===== src/rtl/stopwatch_ctrl.sv =====
// Two-digit BCD stopwatch with start/stop and lap/clear buttons, a CE-gated prescaler
// and a single time-multiplexed 7-segment decoder feeding two registered digit outputs.
module stopwatch_ctrl #(
    parameter int PRESCALE_BITS = 15
) (
    input  logic       C,
    input  logic       CLR,
    input  logic       CE,
    input  logic       BTN_SS,
    input  logic       BTN_LAP,
    output logic [7:0] segments1,
    output logic [7:0] segments2,
    output logic [7:0] LED_OUT
);

    typedef enum logic [1:0] {
        IDLE = 2'd0,
        RUN  = 2'd1,
        LAP  = 2'd2,
        STOP = 2'd3
    } state_t;

    function automatic logic [7:0] seg_decode(input logic [3:0] digit);
        logic [7:0] pattern;
        case (digit)
            4'd0:    pattern = 8'h3F;
            4'd1:    pattern = 8'h06;
            4'd2:    pattern = 8'h5B;
            4'd3:    pattern = 8'h4F;
            4'd4:    pattern = 8'h66;
            4'd5:    pattern = 8'h6D;
            4'd6:    pattern = 8'h7D;
            4'd7:    pattern = 8'h07;
            4'd8:    pattern = 8'h7F;
            4'd9:    pattern = 8'h6F;
            default: pattern = 8'h00;
        endcase
        return pattern;
    endfunction

    state_t                   state_r;
    logic [PRESCALE_BITS-1:0] prescale_r;
    logic [3:0]               ones_r;
    logic [3:0]               tens_r;
    logic [3:0]               lap_ones_r;
    logic [3:0]               lap_tens_r;
    logic                     phase_r;
    logic [2:0]               ss_sync_r;
    logic [2:0]               lap_sync_r;

    logic       ss_press_s;
    logic       lap_press_s;
    logic       advance_s;
    logic       tick_s;
    logic [3:0] next_ones_s;
    logic [3:0] next_tens_s;
    logic [3:0] disp_ones_s;
    logic [3:0] disp_tens_s;
    logic [7:0] dec_out_s;

    // Button synchronisers; preset to ones so a button held through reset is not a press.
    always_ff @(posedge C or posedge CLR) begin
        if (CLR) begin
            ss_sync_r  <= 3'b111;
            lap_sync_r <= 3'b111;
        end else begin
            ss_sync_r  <= {ss_sync_r[1:0], BTN_SS};
            lap_sync_r <= {lap_sync_r[1:0], BTN_LAP};
        end
    end

    // SS wins when both buttons produce an event in the same cycle.
    assign ss_press_s  = ss_sync_r[1] & ~ss_sync_r[2];
    assign lap_press_s = lap_sync_r[1] & ~lap_sync_r[2] & ~ss_press_s;

    // Prescaler gating, tick detection and BCD successor of the live count.
    always_comb begin
        advance_s   = ((state_r == RUN) || (state_r == LAP)) && CE;
        tick_s      = advance_s && (prescale_r == {PRESCALE_BITS{1'b1}});
        next_ones_s = 4'd0;
        next_tens_s = tens_r;
        if (ones_r == 4'd9) begin
            next_ones_s = 4'd0;
            if (tens_r == 4'd9) begin
                next_tens_s = 4'd0;
            end else begin
                next_tens_s = tens_r + 4'd1;
            end
        end else begin
            next_ones_s = ones_r + 4'd1;
            next_tens_s = tens_r;
        end
    end

    // Mode FSM with prescaler, live count and lap register.
    always_ff @(posedge C or posedge CLR) begin
        if (CLR) begin
            state_r    <= IDLE;
            prescale_r <= '0;
            ones_r     <= 4'd0;
            tens_r     <= 4'd0;
            lap_ones_r <= 4'd0;
            lap_tens_r <= 4'd0;
        end else begin
            if (advance_s) begin
                prescale_r <= prescale_r + PRESCALE_BITS'(1);
            end
            if (tick_s) begin
                ones_r <= next_ones_s;
                tens_r <= next_tens_s;
            end
            case (state_r)
                IDLE: begin
                    prescale_r <= '0;
                    ones_r     <= 4'd0;
                    tens_r     <= 4'd0;
                    if (ss_press_s) begin
                        state_r <= RUN;
                    end
                end
                RUN: begin
                    if (ss_press_s) begin
                        state_r <= STOP;
                    end else if (lap_press_s) begin
                        state_r    <= LAP;
                        lap_ones_r <= ones_r;
                        lap_tens_r <= tens_r;
                    end
                end
                LAP: begin
                    if (ss_press_s) begin
                        state_r <= STOP;
                    end else if (lap_press_s) begin
                        state_r <= RUN;
                    end
                end
                STOP: begin
                    if (ss_press_s) begin
                        state_r <= RUN;
                    end else if (lap_press_s) begin
                        state_r    <= IDLE;
                        prescale_r <= '0;
                        ones_r     <= 4'd0;
                        tens_r     <= 4'd0;
                        lap_ones_r <= 4'd0;
                        lap_tens_r <= 4'd0;
                    end
                end
                default: state_r <= IDLE;
            endcase
        end
    end

    // The frozen lap value is shown only while in LAP; the LEDs always show the live count.
    always_comb begin
        disp_ones_s = (state_r == LAP) ? lap_ones_r : ones_r;
        disp_tens_s = (state_r == LAP) ? lap_tens_r : tens_r;
        dec_out_s   = seg_decode(phase_r ? disp_tens_s : disp_ones_s);
    end

    // Shared decoder output is steered to one digit per phase; the other digit holds.
    always_ff @(posedge C or posedge CLR) begin
        if (CLR) begin
            phase_r   <= 1'b0;
            segments1 <= 8'h3F;
            segments2 <= 8'h3F;
        end else begin
            phase_r <= ~phase_r;
            if (phase_r) begin
                segments2 <= dec_out_s;
            end else begin
                segments1 <= dec_out_s;
            end
        end
    end

    assign LED_OUT = {tens_r, ones_r};

endmodule


===== config.mk =====
export PLATFORM = ihp-sg13g2
export DESIGN_NAME = stopwatch_ctrl
export DESIGN_NICKNAME = d
export VERILOG_FILES = /design/src/rtl/stopwatch_ctrl.sv
export SDC_FILE = /design/constraint.sdc
export NUM_CORES = 1
export LEC_CHECK = 0
export ABC_AREA = 1
export BUFFER_PORTS_ARGS = -buffer_cell sg13g2_buf_2
export CORE_ASPECT_RATIO = 0.9
export CORE_UTILIZATION = 50
export DETAILED_ROUTE_END_ITERATION = 8
export PLACE_DENSITY_LB_ADDON = 0.1
export SYNTH_ARGS = -nofsm -noshare
export SYNTH_HDL_FRONTEND = slang
export SYNTH_SLANG_ARGS = --single-unit

===== constraint.sdc =====
create_clock -name C -period 1.9 [get_ports C]
set_clock_uncertainty 0.05 [all_clocks]
set_input_delay 0.19 -clock C [delete_from_list [all_inputs] [get_ports C]]
set_output_delay 0.19 -clock C [all_outputs]
set_load 0.01 [all_outputs]

==> results of run 1 <==
## kinds of logic (layout without fill, tap and decap cells)
family	Yosys count	after routing
xor+xnor	3	3
mux	2	2
simple gates	126	126
other cells	1	2
compound gates	50	50
buf+inv	70	168
flops	54	54
## area by class of cell
type                            count  area, um^2  area share, %
Clock buffer                        9       130.6          2.325
Clock inverter                      2       10.89         0.1937
Inverter                           59       323.0          5.747
Multi-Input combinational cell    181        1686          30.00
Sequential cell                    54        2649          47.14
Tie cell                            2       14.52         0.2583
Timing Repair Buffer               98       805.6          14.34
## Yosys cell counts, drive strengths merged
cell and n:
xnor2 1, nor4 1, nor2 44, nand2b 2
mux2 2, nor2b 4, xor2 2, buf 11
nand3 10, a21o 3, o21ai 30, tielo 1
nand4 8, a22oi 2, dfrbpq 54, nor3 30
a21oi 15, nand3b 1, inv 59, nand2 26
## sequential cells by signal, summed over array words and instances (netlist names)
signal      flops
tens_r          4
ss_sync_r       3
phase_r         1
lap_ones_r      4
segments1       7
ones_r          4
lap_tens_r      4
segments2       7
lap_sync_r      3
prescale_r     15
state_r         2
## worst reg2reg max path: cells and delay by family, from the launching register on
kind          cells  stage delay (ns)
xor+xnor          1             0.10
flops             1             0.20
buf+inv          16             1.08
simple gates      4             0.44
## layer usage
layer / routed length [um] / vias to the layer above
Metal1: - / 1224
Metal2: 4155 / 950
Metal3: 3735 / 41
Metal4: 190 / 0
Metal5: 0 / -
## repair_timing
item / CTS / global route
setup buffers: 0 / 43
setup endpoints to repair: 0 / 22
resized for setup: 0 / 15
hold buffers: 1 / 1
endpoints found under the hold margin: 1 / 1
## path summary, 6_finish.rpt
check | start | to | slack (ns) | cells past startpoint
setup / recovery | state_r[0] | prescale_r[5] | -0.08 | 21
hold / removal | CE | prescale_r[0] | 0.13 | 3
setup reg to reg | state_r[0] | prescale_r[5] | -0.08 | 21
hold reg to reg | ss_sync_r[0] | ss_sync_r[1] | 0.15 | 0
max in group asynchronous | CLR | segments2[5] | 0.99 | 4
min in group asynchronous | CLR | ones_r[0] | 0.27 | 2
## power breakdown
part / switching, uW / total [uW] / internal (uW)
combinational: 157 / 246 / 89.2
sequential: 22.7 / 1620 / 1600
clock: 231 / 409 / 178
## stage by stage
step | setup WS [ns] | cells | setup TNS (ns) | total power (uW)
6_report | -0.07888 | 405 | -0.1940 | 2275
5_1_grt | -0.2553 | 405 | -1.980 | 2368
4_1_cts | 0.01929 | 361 | 0 | 2278
3_5_place_dp | 0.02349 | 349 | 0 | 1874
3_3_place_gp | 0.07810 | 349 | 0 | 1869
2_1_floorplan | 0.09149 | 307 | 0 | 1814
==> results.md, run 1 <==
- Status: finished, violations left
- Failing checks: negative setup slack
- Tap Cells: 0
- Row count: 23
- Dominant cell type by count on the critical path: buf_1
- Most frequent cells in the layout: buf_1, inv_1, dfrbpq_1
- Metal4 GRT Util: 0%
- CP cell instances: xnor2_1, nor3_2, nand4_1, nor3_2, buf_1, buf_1, buf_1, buf_1, buf_1, buf_1, buf_1, buf_1, buf_1, buf_1, buf_1, buf_1, buf_1, buf_1, buf_1, buf_1, nor3_1
- Top cells by area, synth: dfrbpq_1, inv_1, nor2_1
- Tightest Pin Transition: 0.2960 ns
- Power Density: slightly above 400 nW/um^2
- Routed len/inst: approximately 20 um
- First-pass GRT wire length: approximately 12 mm
- Post-Synthesis Cells: roughly 300
- Max incr delay on CP: about 0.20 ns
- Static leakage: around 0.23 uW
- Synth Register Bits: 54
- Initial antenna violation count: 0
- Fin worst setup slack: -0.07888 ns
- Max-Cap Viols: 0
- TritonCTS clock tree: done
- Mux contribution to synthesized area: less than 1%
- Critical-path top delay cell: dfrbpq_2
- Max clock buf depth: 2
- Final HPWL DP: 5.650 mm
- Critical path data required time: slightly below 2 ns
- Maximum vdd drop: just under 3000 uV
- Compound-gate portion of the synthesized area: under 10%
- Layout area overhead: 19.30%
- Via/cell ratio: between 5 and 6
- CP Capture Type: register
- Cell taking the most area after synthesis: dfrbpq_1
- Clock-pin slew on the worst setup and hold paths: about 0.05 ns
- Total Wirelength: slightly above 8 mm
- Initial Util: approximately 53%
- Worst-Skew Late Latency: between 0.2 and 0.25 ns
- Metal2 usage: 13.79%
- Nets: 410
- GP Congestion: ~0.47
- Crit path buf inv count: 16
- Share of layout cells above drive strength 1: around 15%
- N_diodes: 0
- PortBufs: 26
- IO Count: 29
- Rel. slew slack: 88.19%
- Max-fanout violation count: 0
- DRT antenna net count: 0
- CP top delay family: buffers and inverters
- Worst-path fanout max: 3
- Crit path kind: reg -> reg
- Simple-gate share of the synthesized area: between 20% and 30%
- Root Buffer Master: buf_4
- # DRC: 0
- TritonRoute pass-1 iters: 4
- Most common cell after layout, fill and taps aside: buf_1
- All-Layer GR Usage: 6.092%
- Die span in x: 137.3 um
- Cts bufs inserted: 9
- Minimum clock period: approximately 2.0 ns
- Core Util, Final: around 64%
- H-tree depth: 3
- Core outline area: between 8000 and 9000 um^2
- Largest family of logic cells by synthesized area: simple AND/OR/NAND/NOR gates
- Sequential area share after synthesis: between 50% and 60%
- Crit share post-route: 104.2%
- F_max: 505.3 MHz
- XOR/XNOR Fraction of Synth Area: 0.9245%
- Global routing's busiest layer: Metal2
- Number of fill cells in the layout: 455
- Worst hold path type: in -> reg
- Die Height: around 130 um
- Final setup vio count: 6
- Post-synthesis cell type count: 23
- Area post-placement: slightly above 5000 um^2
- Vias: 2215
- Synth warn: 1
- Mapped cell area: 4710 um^2
- Startpoint Class: register
- Synth top area share: about 56%
- RSZ-0062 raised after global routing: true
- Vias in the first global route: 2165
- Iter 0 DRT Violations: 65
- Final Hold Viols: 0
- Data arrival, critical path: roughly 2.1 ns
- Syn Area/Cell: ~15 um^2
- Die area: 17450 um^2
- TritonCTS Sinks: 54
- Metal3 Use GR: between 10% and 20%
- Remaining global-route overflow: 0
- Worst hold slack: about 0.13 ns
- Largest net degree at the start of global routing: 9
- Post-route cell area: about 5600 um^2
- Slew Viols, Final: 0
Power figures use the tool's default switching activity.
==> run 2, diff against run 1 <==
--- a/config.mk
+++ b/config.mk
@@ -9,6 +9,7 @@
 export BUFFER_PORTS_ARGS = -buffer_cell sg13g2_buf_2
 export CORE_ASPECT_RATIO = 0.9
 export CORE_UTILIZATION = 50
+export CTS_CLUSTER_SIZE = 8
 export DETAILED_ROUTE_END_ITERATION = 8
 export PLACE_DENSITY_LB_ADDON = 0.1
 export SYNTH_ARGS = -nofsm -noshare
==> constraint.sdc (replaced) <==
create_clock -name C -period 1.83 [get_ports C]
set_clock_uncertainty 0.05 [all_clocks]
set_input_delay 0.183 -clock C [delete_from_list [all_inputs] [get_ports C]]
set_output_delay 0.183 -clock C [all_outputs]
set_load 0.01 [all_outputs]
==> run 2 against run 1 <==
The flow still finishes with violations (negative setup slack). Worst hold slack got worse by 0.012 ns. Design area down 3.3%. Maximum frequency grew 6.2%. Via count shrank 4.5%. Sequential share of layout area increased by 1.6 points. Critical endpoint is now tens_r[1].
==> results.md, run 2 (synthesis results as in run 1) <==
- Routed len/inst: 19.58 um (was 19.95 um)
- Largest net degree at the start of global routing: 9 (unchanged)
- Remaining global-route overflow: 0 (unchanged)
- CP Depth: 12 (was 21)
- R2R Setup Slk: -0.03 ns (was -0.08 ns)
- Slew Viols, Final: 0 (unchanged)
- Data arrival, critical path: 1.93 ns (was 2.05 ns)
- CP top delay family: simple AND/OR/NAND/NOR gates (was buffers and inverters)
- DRT antenna net count: 0 (unchanged)
- IO Count: 29 (unchanged)
- Reg2reg end: tens_r[1] (was prescale_r[5])
- GP Congestion: 0.4726 (was 0.4738)
- Total Power: 2357 uW (was 2275 uW)
- Vias in the first global route: 2250 (was 2165)
- Critical-path top delay cell: dfrbpq_2 (unchanged)
- R2R cell count: 12 (was 21)
- Core outline area: 8847 um^2 (unchanged)
- Status: finished, violations left (unchanged)
- # DRC: 0 (unchanged)
- CP Capture Type: register (unchanged)
- Final HPWL DP: 5.896 mm (was 5.650 mm)
- Seq. cell area: 2649 um^2 (unchanged)
- R2R Path Start: state_r[0] (unchanged)
- Number of fill cells in the layout: 472 (was 455)
- H-tree depth: 3 (unchanged)
- Power Density: 433.8 nW/um^2 (was 404.8 nW/um^2)
- Minimum clock period: 1.863 ns (was 1.979 ns)
- Iter 0 DRT Violations: 79 (was 65)
- Biggest register: prescale_r (unchanged)
- TritonCTS Sinks: 54 (unchanged)
- Die area: 17450 um^2 (unchanged)
- Initial antenna violation count: 0 (unchanged)
- Rel. slew slack: 89.12% (was 88.19%)
- Worst-Skew Late Latency: 0.23 ns (about the same)
- Nets: 388 (was 410)
- Worst setup endpoint: tens_r[1] (was prescale_r[5])
- First-pass GRT wire length: 12.79 mm (was 12.10 mm)
- Cts bufs inserted: 9 (unchanged)
- Failing checks: negative setup slack (unchanged)
- Startpoint Class: register (unchanged)
- Worst hold path type: in -> reg (unchanged)
- Fin worst setup slack: -0.03325 ns (was -0.07888 ns)
- Critical path data required time: 1.90 ns (was 1.97 ns)
- Final setup vio count: 3 (was 6)
- Dominant cell type by count on the critical path: nand4_1 (was buf_1)
- Max-fanout violation count: 0 (unchanged)
- PortBufs: 26 (unchanged)
- Via/cell ratio: 5.522 (was 5.469)
- Tap Cells: 0 (unchanged)
- N_diodes: 0 (unchanged)
- F_max: 536.7 MHz (was 505.3 MHz)
- Maximum vdd drop: 4211 uV (was 2917 uV)
- Top Registers: prescale_r: 15 flops, segments1: 7 flops, segments2: 7 flops (unchanged)
- Max reg flops: 15 (unchanged)
- Clock-pin slew on the worst setup and hold paths: 0.05 ns (about the same)
- Setup TNS: -0.06764 ns (was -0.1940 ns)
- Multi-input gate area: 1682 um^2 (was 1686 um^2)
- Static leakage: 0.2352 uW (was 0.2272 uW)
- Root Buffer Master: buf_4 (unchanged)
- Post-Layout Cell Count: 383 (was 405)
- Crit path kind: reg -> reg (unchanged)
- Final Hold Viols: 0 (unchanged)
- Crit path from: state_r[0] (unchanged)
- Row count: 23 (unchanged)
- TritonRoute pass-1 iters: 4 (unchanged)
- Most common cell after layout, fill and taps aside: inv_1 (was buf_1)
- Max clock buf depth: 2 (unchanged)
- Max incr delay on CP: 0.21 ns (was 0.20 ns)
- All-Layer GR Usage: 6.440% (was 6.092%)
- Crit share post-route: 101.8% (was 104.2%)
- Max-Cap Viols: 0 (unchanged)
- Tightest Pin Transition: 0.2728 ns (was 0.2960 ns)
- Initial Util: 53.24% (unchanged)
- Total Wirelength: 7.501 mm (was 8.081 mm)
- Die span in x: 137.3 um (unchanged)
- Placed cells: 357 (was 349)
- Die Height: 127.1 um (unchanged)
- CP cell instances: xor2_1, nand4_1, nor3_2, nand4_1, nor3_2, nand4_1, nor3_2, nand4_1, buf_2, nor2_2, nand2_1, a21oi_1 (was xnor2_1, nor3_2, nand4_1, nor3_2, buf_1, buf_1, buf_1, buf_1, buf_1, buf_1, buf_1, buf_1, buf_1, buf_1, buf_1, buf_1, buf_1, buf_1, buf_1, buf_1, nor3_1)
- Vias: 2115 (was 2215)
- Share of layout cells above drive strength 1: 15.14% (was 15.06%)
- Core Util, Final: 61.40% (was 63.52%)
- Crit path buf inv count: 1 (was 16)
- RSZ-0062 raised after global routing: true (unchanged)
- Layout area overhead: 15.33% (was 19.30%)
- Most frequent cells in the layout: inv_1, dfrbpq_1, buf_1 (was buf_1, inv_1, dfrbpq_1)
- Worst-path fanout max: 3 (unchanged)
- TritonCTS clock tree: done (unchanged)
-- run 2: cell count changes in the layout (fill, tap and decap cells not counted), sizes merged --
cell  previous run  this run
buf            105        83
-- run 2: timing repair --
item                                    in CTS  in global routing
hold buffers                                 2                  0
endpoints found under the hold margin        2                  0
endpoints found under the setup margin       5                 25
pin swaps                                    2                 11
setup buffers                               10                  7
gates resized for setup                      3                 11
-- run 2: layout make-up --
cell class / instances / share of cell area (%)
clock buffer: 9 / 2.405
clock inverter: 2 / 0.2004
inverter: 59 / 5.945
multi-input combinational: 181 / 30.96
sequential: 54 / 48.76
tie: 2 / 0.2672
timing repair buffer: 76 / 11.46
-- run 2: tightest hold or removal path, cell delays in order --
cell,delay [ns]
buf_2,0.07
a21oi_1,0.08
nor3_1,0.04
-- run 2: how the worst min path moves through the flow --
stage | slack (ns) | cells past startpoint | from | to
after CTS | 0.10 | 3 | CE | prescale_r[0]
after detailed placement | 0.14 | 0 | ss_sync_r[0] | ss_sync_r[1]
after floorplan | 0.13 | 0 | lap_sync_r[0] | lap_sync_r[1]
final | 0.12 | 3 | CE | prescale_r[0]
after global placement | 0.14 | 0 | lap_sync_r[0] | lap_sync_r[1]
after global routing | 0.11 | 3 | CE | prescale_r[0]
-- run 2: per-layer routing --
| layer | vias up | wire [um] | share of wire [%] | GRT usage [%] |
|---|---|---|---|---|
| Metal1 | 1178 | - | - | - |
| Metal2 | 921 | 3876 | 52 | 15.39 |
| Metal3 | 16 | 3563 | 48 | 10.89 |
| Metal4 | 0 | 60 | 0.80 | 0.1101 |
| Metal5 | - | 0 | 0 | 0 |
-- run 2: stage by stage --
stage | worst slack, ns | hold slack [ns] | area [um^2]
5_1_grt | -0.1941 | 0.1115 | 5432
3_5_place_dp | -0.04009 | 0.1391 | 5097
4_1_cts | 0.01293 | 0.1043 | 5363
2_1_floorplan | 0.02149 | 0.1336 | 4717
6_report | -0.03325 | 0.1180 | 5432
3_3_place_gp | 0.07269 | 0.1354 | 5097
-- run 2: where the power goes --
part           internal [uW]  switching [uW]
Sequential              1660            25.9
Clock                    185             244
Combinational           84.2             160
Total                   1930             431
==> run 3, diff against run 2 <==
--- a/config.mk
+++ b/config.mk
@@ -7,11 +7,12 @@
 export LEC_CHECK = 0
 export ABC_AREA = 1
 export BUFFER_PORTS_ARGS = -buffer_cell sg13g2_buf_2
+export CAP_MARGIN = 20
 export CORE_ASPECT_RATIO = 0.9
 export CORE_UTILIZATION = 50
 export CTS_CLUSTER_SIZE = 8
 export DETAILED_ROUTE_END_ITERATION = 8
-export PLACE_DENSITY_LB_ADDON = 0.1
+export PLACE_DENSITY_LB_ADDON = 0.25
 export SYNTH_ARGS = -nofsm -noshare
 export SYNTH_HDL_FRONTEND = slang
 export SYNTH_SLANG_ARGS = --single-unit
==> run 3 against run 2 <==
First-iteration DRC count increased by 51%. The flow still finishes with violations (negative setup slack). Critical path type unchanged. Largest power group unchanged. Global-route usage decreased by 0.13 points. Critical endpoint is now prescale_r[8]. Largest cell class unchanged. Cell count increased by 3.4%.
==> results.md, run 3 (synthesis results as in run 1) <==
- Status: finished, violations left (unchanged)
- Failing checks: negative setup slack (unchanged)
- Pre-CTS setup slack: -0.02565 ns (was -0.04009 ns)
- TritonCTS Sinks: 54 (unchanged)
- Layout area overhead: 17.80% (was 15.33%)
- Share of layout cells above drive strength 1: 16.67% (was 15.14%)
- Via/cell ratio: 5.662 (was 5.522)
- Tightest Pin Transition: 0.2953 ns (was 0.2728 ns)
- TritonCTS clock tree: done (unchanged)
- Final setup vio count: 9 (was 3)
- Final HPWL DP: 5.817 mm (was 5.896 mm)
- Data arrival, critical path: 2.03 ns (was 1.93 ns)
- Row count: 23 (unchanged)
- Remaining global-route overflow: 0 (unchanged)
- R2R Setup Slk: -0.14 ns (was -0.03 ns)
- Power Density: 431.9 nW/um^2 (was 433.8 nW/um^2)
- Tap Cells: 0 (unchanged)
- First-pass GRT wire length: 12.54 mm (was 12.79 mm)
- TritonRoute pass-1 iters: 5 (was 4)
- Reg2reg end: prescale_r[8] (was tens_r[1])
- Number of fill cells in the layout: 485 (was 472)
- Metal2 WL: 4.199 mm (was 3.876 mm)
- Cts bufs inserted: 9 (unchanged)
- Hold path depth: 3 (unchanged)
- Post-route cell area: 5548 um^2 (was 5432 um^2)
- Fin worst setup slack: -0.1407 ns (was -0.03325 ns)
- Initial Util: 53.24% (unchanged)
- R2R cell count: 18 (was 12)
- Top Registers: prescale_r: 15 flops, segments1: 7 flops, segments2: 7 flops (unchanged)
- Final Hold Viols: 0 (unchanged)
- Area post-placement: 5104 um^2 (was 5097 um^2)
- Setup TNS: -0.7574 ns (was -0.06764 ns)
- H-tree depth: 3 (unchanged)
- Iter 0 DRT Violations: 119 (was 79)
- Die span in x: 137.3 um (unchanged)
- Metal4 WL: 230 um (was 60 um)
- N_diodes: 0 (unchanged)
- Max-Cap Viols: 0 (unchanged)
- Vias in the first global route: 2239 (was 2250)
- All-Layer GR Usage: 6.312% (was 6.440%)
- Die Height: 127.1 um (unchanged)
- CP Capture Type: register (unchanged)
- Core outline area: 8847 um^2 (unchanged)
- Crit path kind: reg -> reg (unchanged)
- DRT antenna net count: 0 (unchanged)
- Hold Path End: prescale_r[0] (unchanged)
- Vias: 2242 (was 2115)
- Root Buffer Master: buf_4 (unchanged)
- # DRC: 0 (unchanged)
- Nets: 401 (was 388)
- Maximum vdd drop: 4222 uV (was 4211 uV)
- Minimum clock period: 1.971 ns (was 1.863 ns)
- Highest layer used for signal routing: Metal4 (unchanged)
- R2R Path Start: state_r[1] (was state_r[0])
- Multi-input gate area: 1693 um^2 (was 1682 um^2)
- GP Congestion: 0.4784 (was 0.4726)
- Critical path data required time: 1.89 ns (was 1.90 ns)
- Total Wirelength: 7.976 mm (was 7.501 mm)
- Crit share post-route: 107.7% (was 101.8%)
- Initial antenna violation count: 0 (unchanged)
- Most common cell after layout, fill and taps aside: inv_1 (unchanged)
- Biggest register: prescale_r (unchanged)
- Placed cells: 358 (was 357)
- Worst-path fanout max: 2 (was 3)
- Post-Layout Cell Count: 396 (was 383)
- Most frequent cells in the layout: inv_1, buf_1, dfrbpq_1 (was inv_1, dfrbpq_1, buf_1)
- Clock-pin slew on the worst setup and hold paths: 0.05 ns (about the same)
- Metal3 WL post-DR: 3.546 mm (was 3.563 mm)
- Startpoint Class: register (unchanged)
- Die area: 17450 um^2 (unchanged)
- Seq. cell area: 2651 um^2 (was 2649 um^2)
- Static leakage: 0.2278 uW (was 0.2352 uW)
- Max-fanout violation count: 0 (unchanged)
- PortBufs: 26 (unchanged)
- IO Count: 29 (unchanged)
- Max reg flops: 15 (unchanged)
- Hold Startpoint: CE (unchanged)
- Max clock buf depth: 2 (unchanged)
- Slew Viols, Final: 0 (unchanged)
- Largest net degree at the start of global routing: 9 (unchanged)
- F_max: 507.4 MHz (was 536.7 MHz)
- Worst hold path type: in -> reg (unchanged)
- RSZ-0062 raised after global routing: true (unchanged)
- Routed len/inst: 20.14 um (was 19.58 um)
- Rel. slew slack: 88.22% (was 89.12%)
- Worst-Skew Late Latency: 0.24 ns (was 0.23 ns)
-- run 3: stage by stage --
stage	power, uW	hold slack, ns	util (%)
finish	2396	0.1310	62.72
global route	2488	0.1058	62.72
global placement	1937	0.1380	57.69
floorplan	1883	0.1336	-
detailed placement	1945	0.1378	57.69
CTS	2371	0.1132	59.93
-- run 3: how the worst max path moves through the flow --
stage	to	cells past startpoint	from
finish	prescale_r[8]	18	state_r[1]
global route	tens_r[2]	12	state_r[1]
CTS	ones_r[1]	11	state_r[0]
detailed placement	tens_r[3]	11	state_r[0]
global placement	tens_r[2]	11	state_r[0]
floorplan	tens_r[3]	12	state_r[0]
-- run 3: repair_timing --
action	4_1_cts	5_1_grt
setup endpoints to repair	4	22
pin swaps	1	13
cloned	0	0
endpoints found under the hold margin	2	0
hold buffers	2	0
resized for setup	0	23
setup buffers	3	23
-- run 3: final cells by class --
class | count | share of cell area, %
multi-input combinational | 181 | 30.51
tie | 2 | 0.2616
sequential | 54 | 47.78
inverter | 59 | 5.821
clock buffer | 9 | 2.354
clock inverter | 2 | 0.1962
timing repair buffer | 89 | 13.08
-- run 3: where the power goes --
part / switching, uW / internal [uW]
combinational: 176 / 102
clock: 249 / 185
sequential: 25.0 / 1660
-- run 3: metal layers --
| metal | up-vias | global-route usage (%) |
|---|---|---|
| Metal5 | - | 0 |
| Metal4 | 0 | 0 |
| Metal3 | 53 | 10.75 |
| Metal2 | 988 | 15.09 |
| Metal1 | 1201 | - |
-- run 3: critical path: stages, from the launching register on --
cell and delay (ns):
dfrbpq_2 0.20, xor2_1 0.14, nand4_1 0.21, nor3_2 0.14, nand4_1 0.17, buf_1 0.11
buf_1 0.06, buf_1 0.06, buf_1 0.06, buf_1 0.06, buf_1 0.07, buf_1 0.07
buf_1 0.06, buf_1 0.06, buf_1 0.06, buf_2 0.08, nor2_2 0.07, nor2_1 0.04
nor3_1 0.07
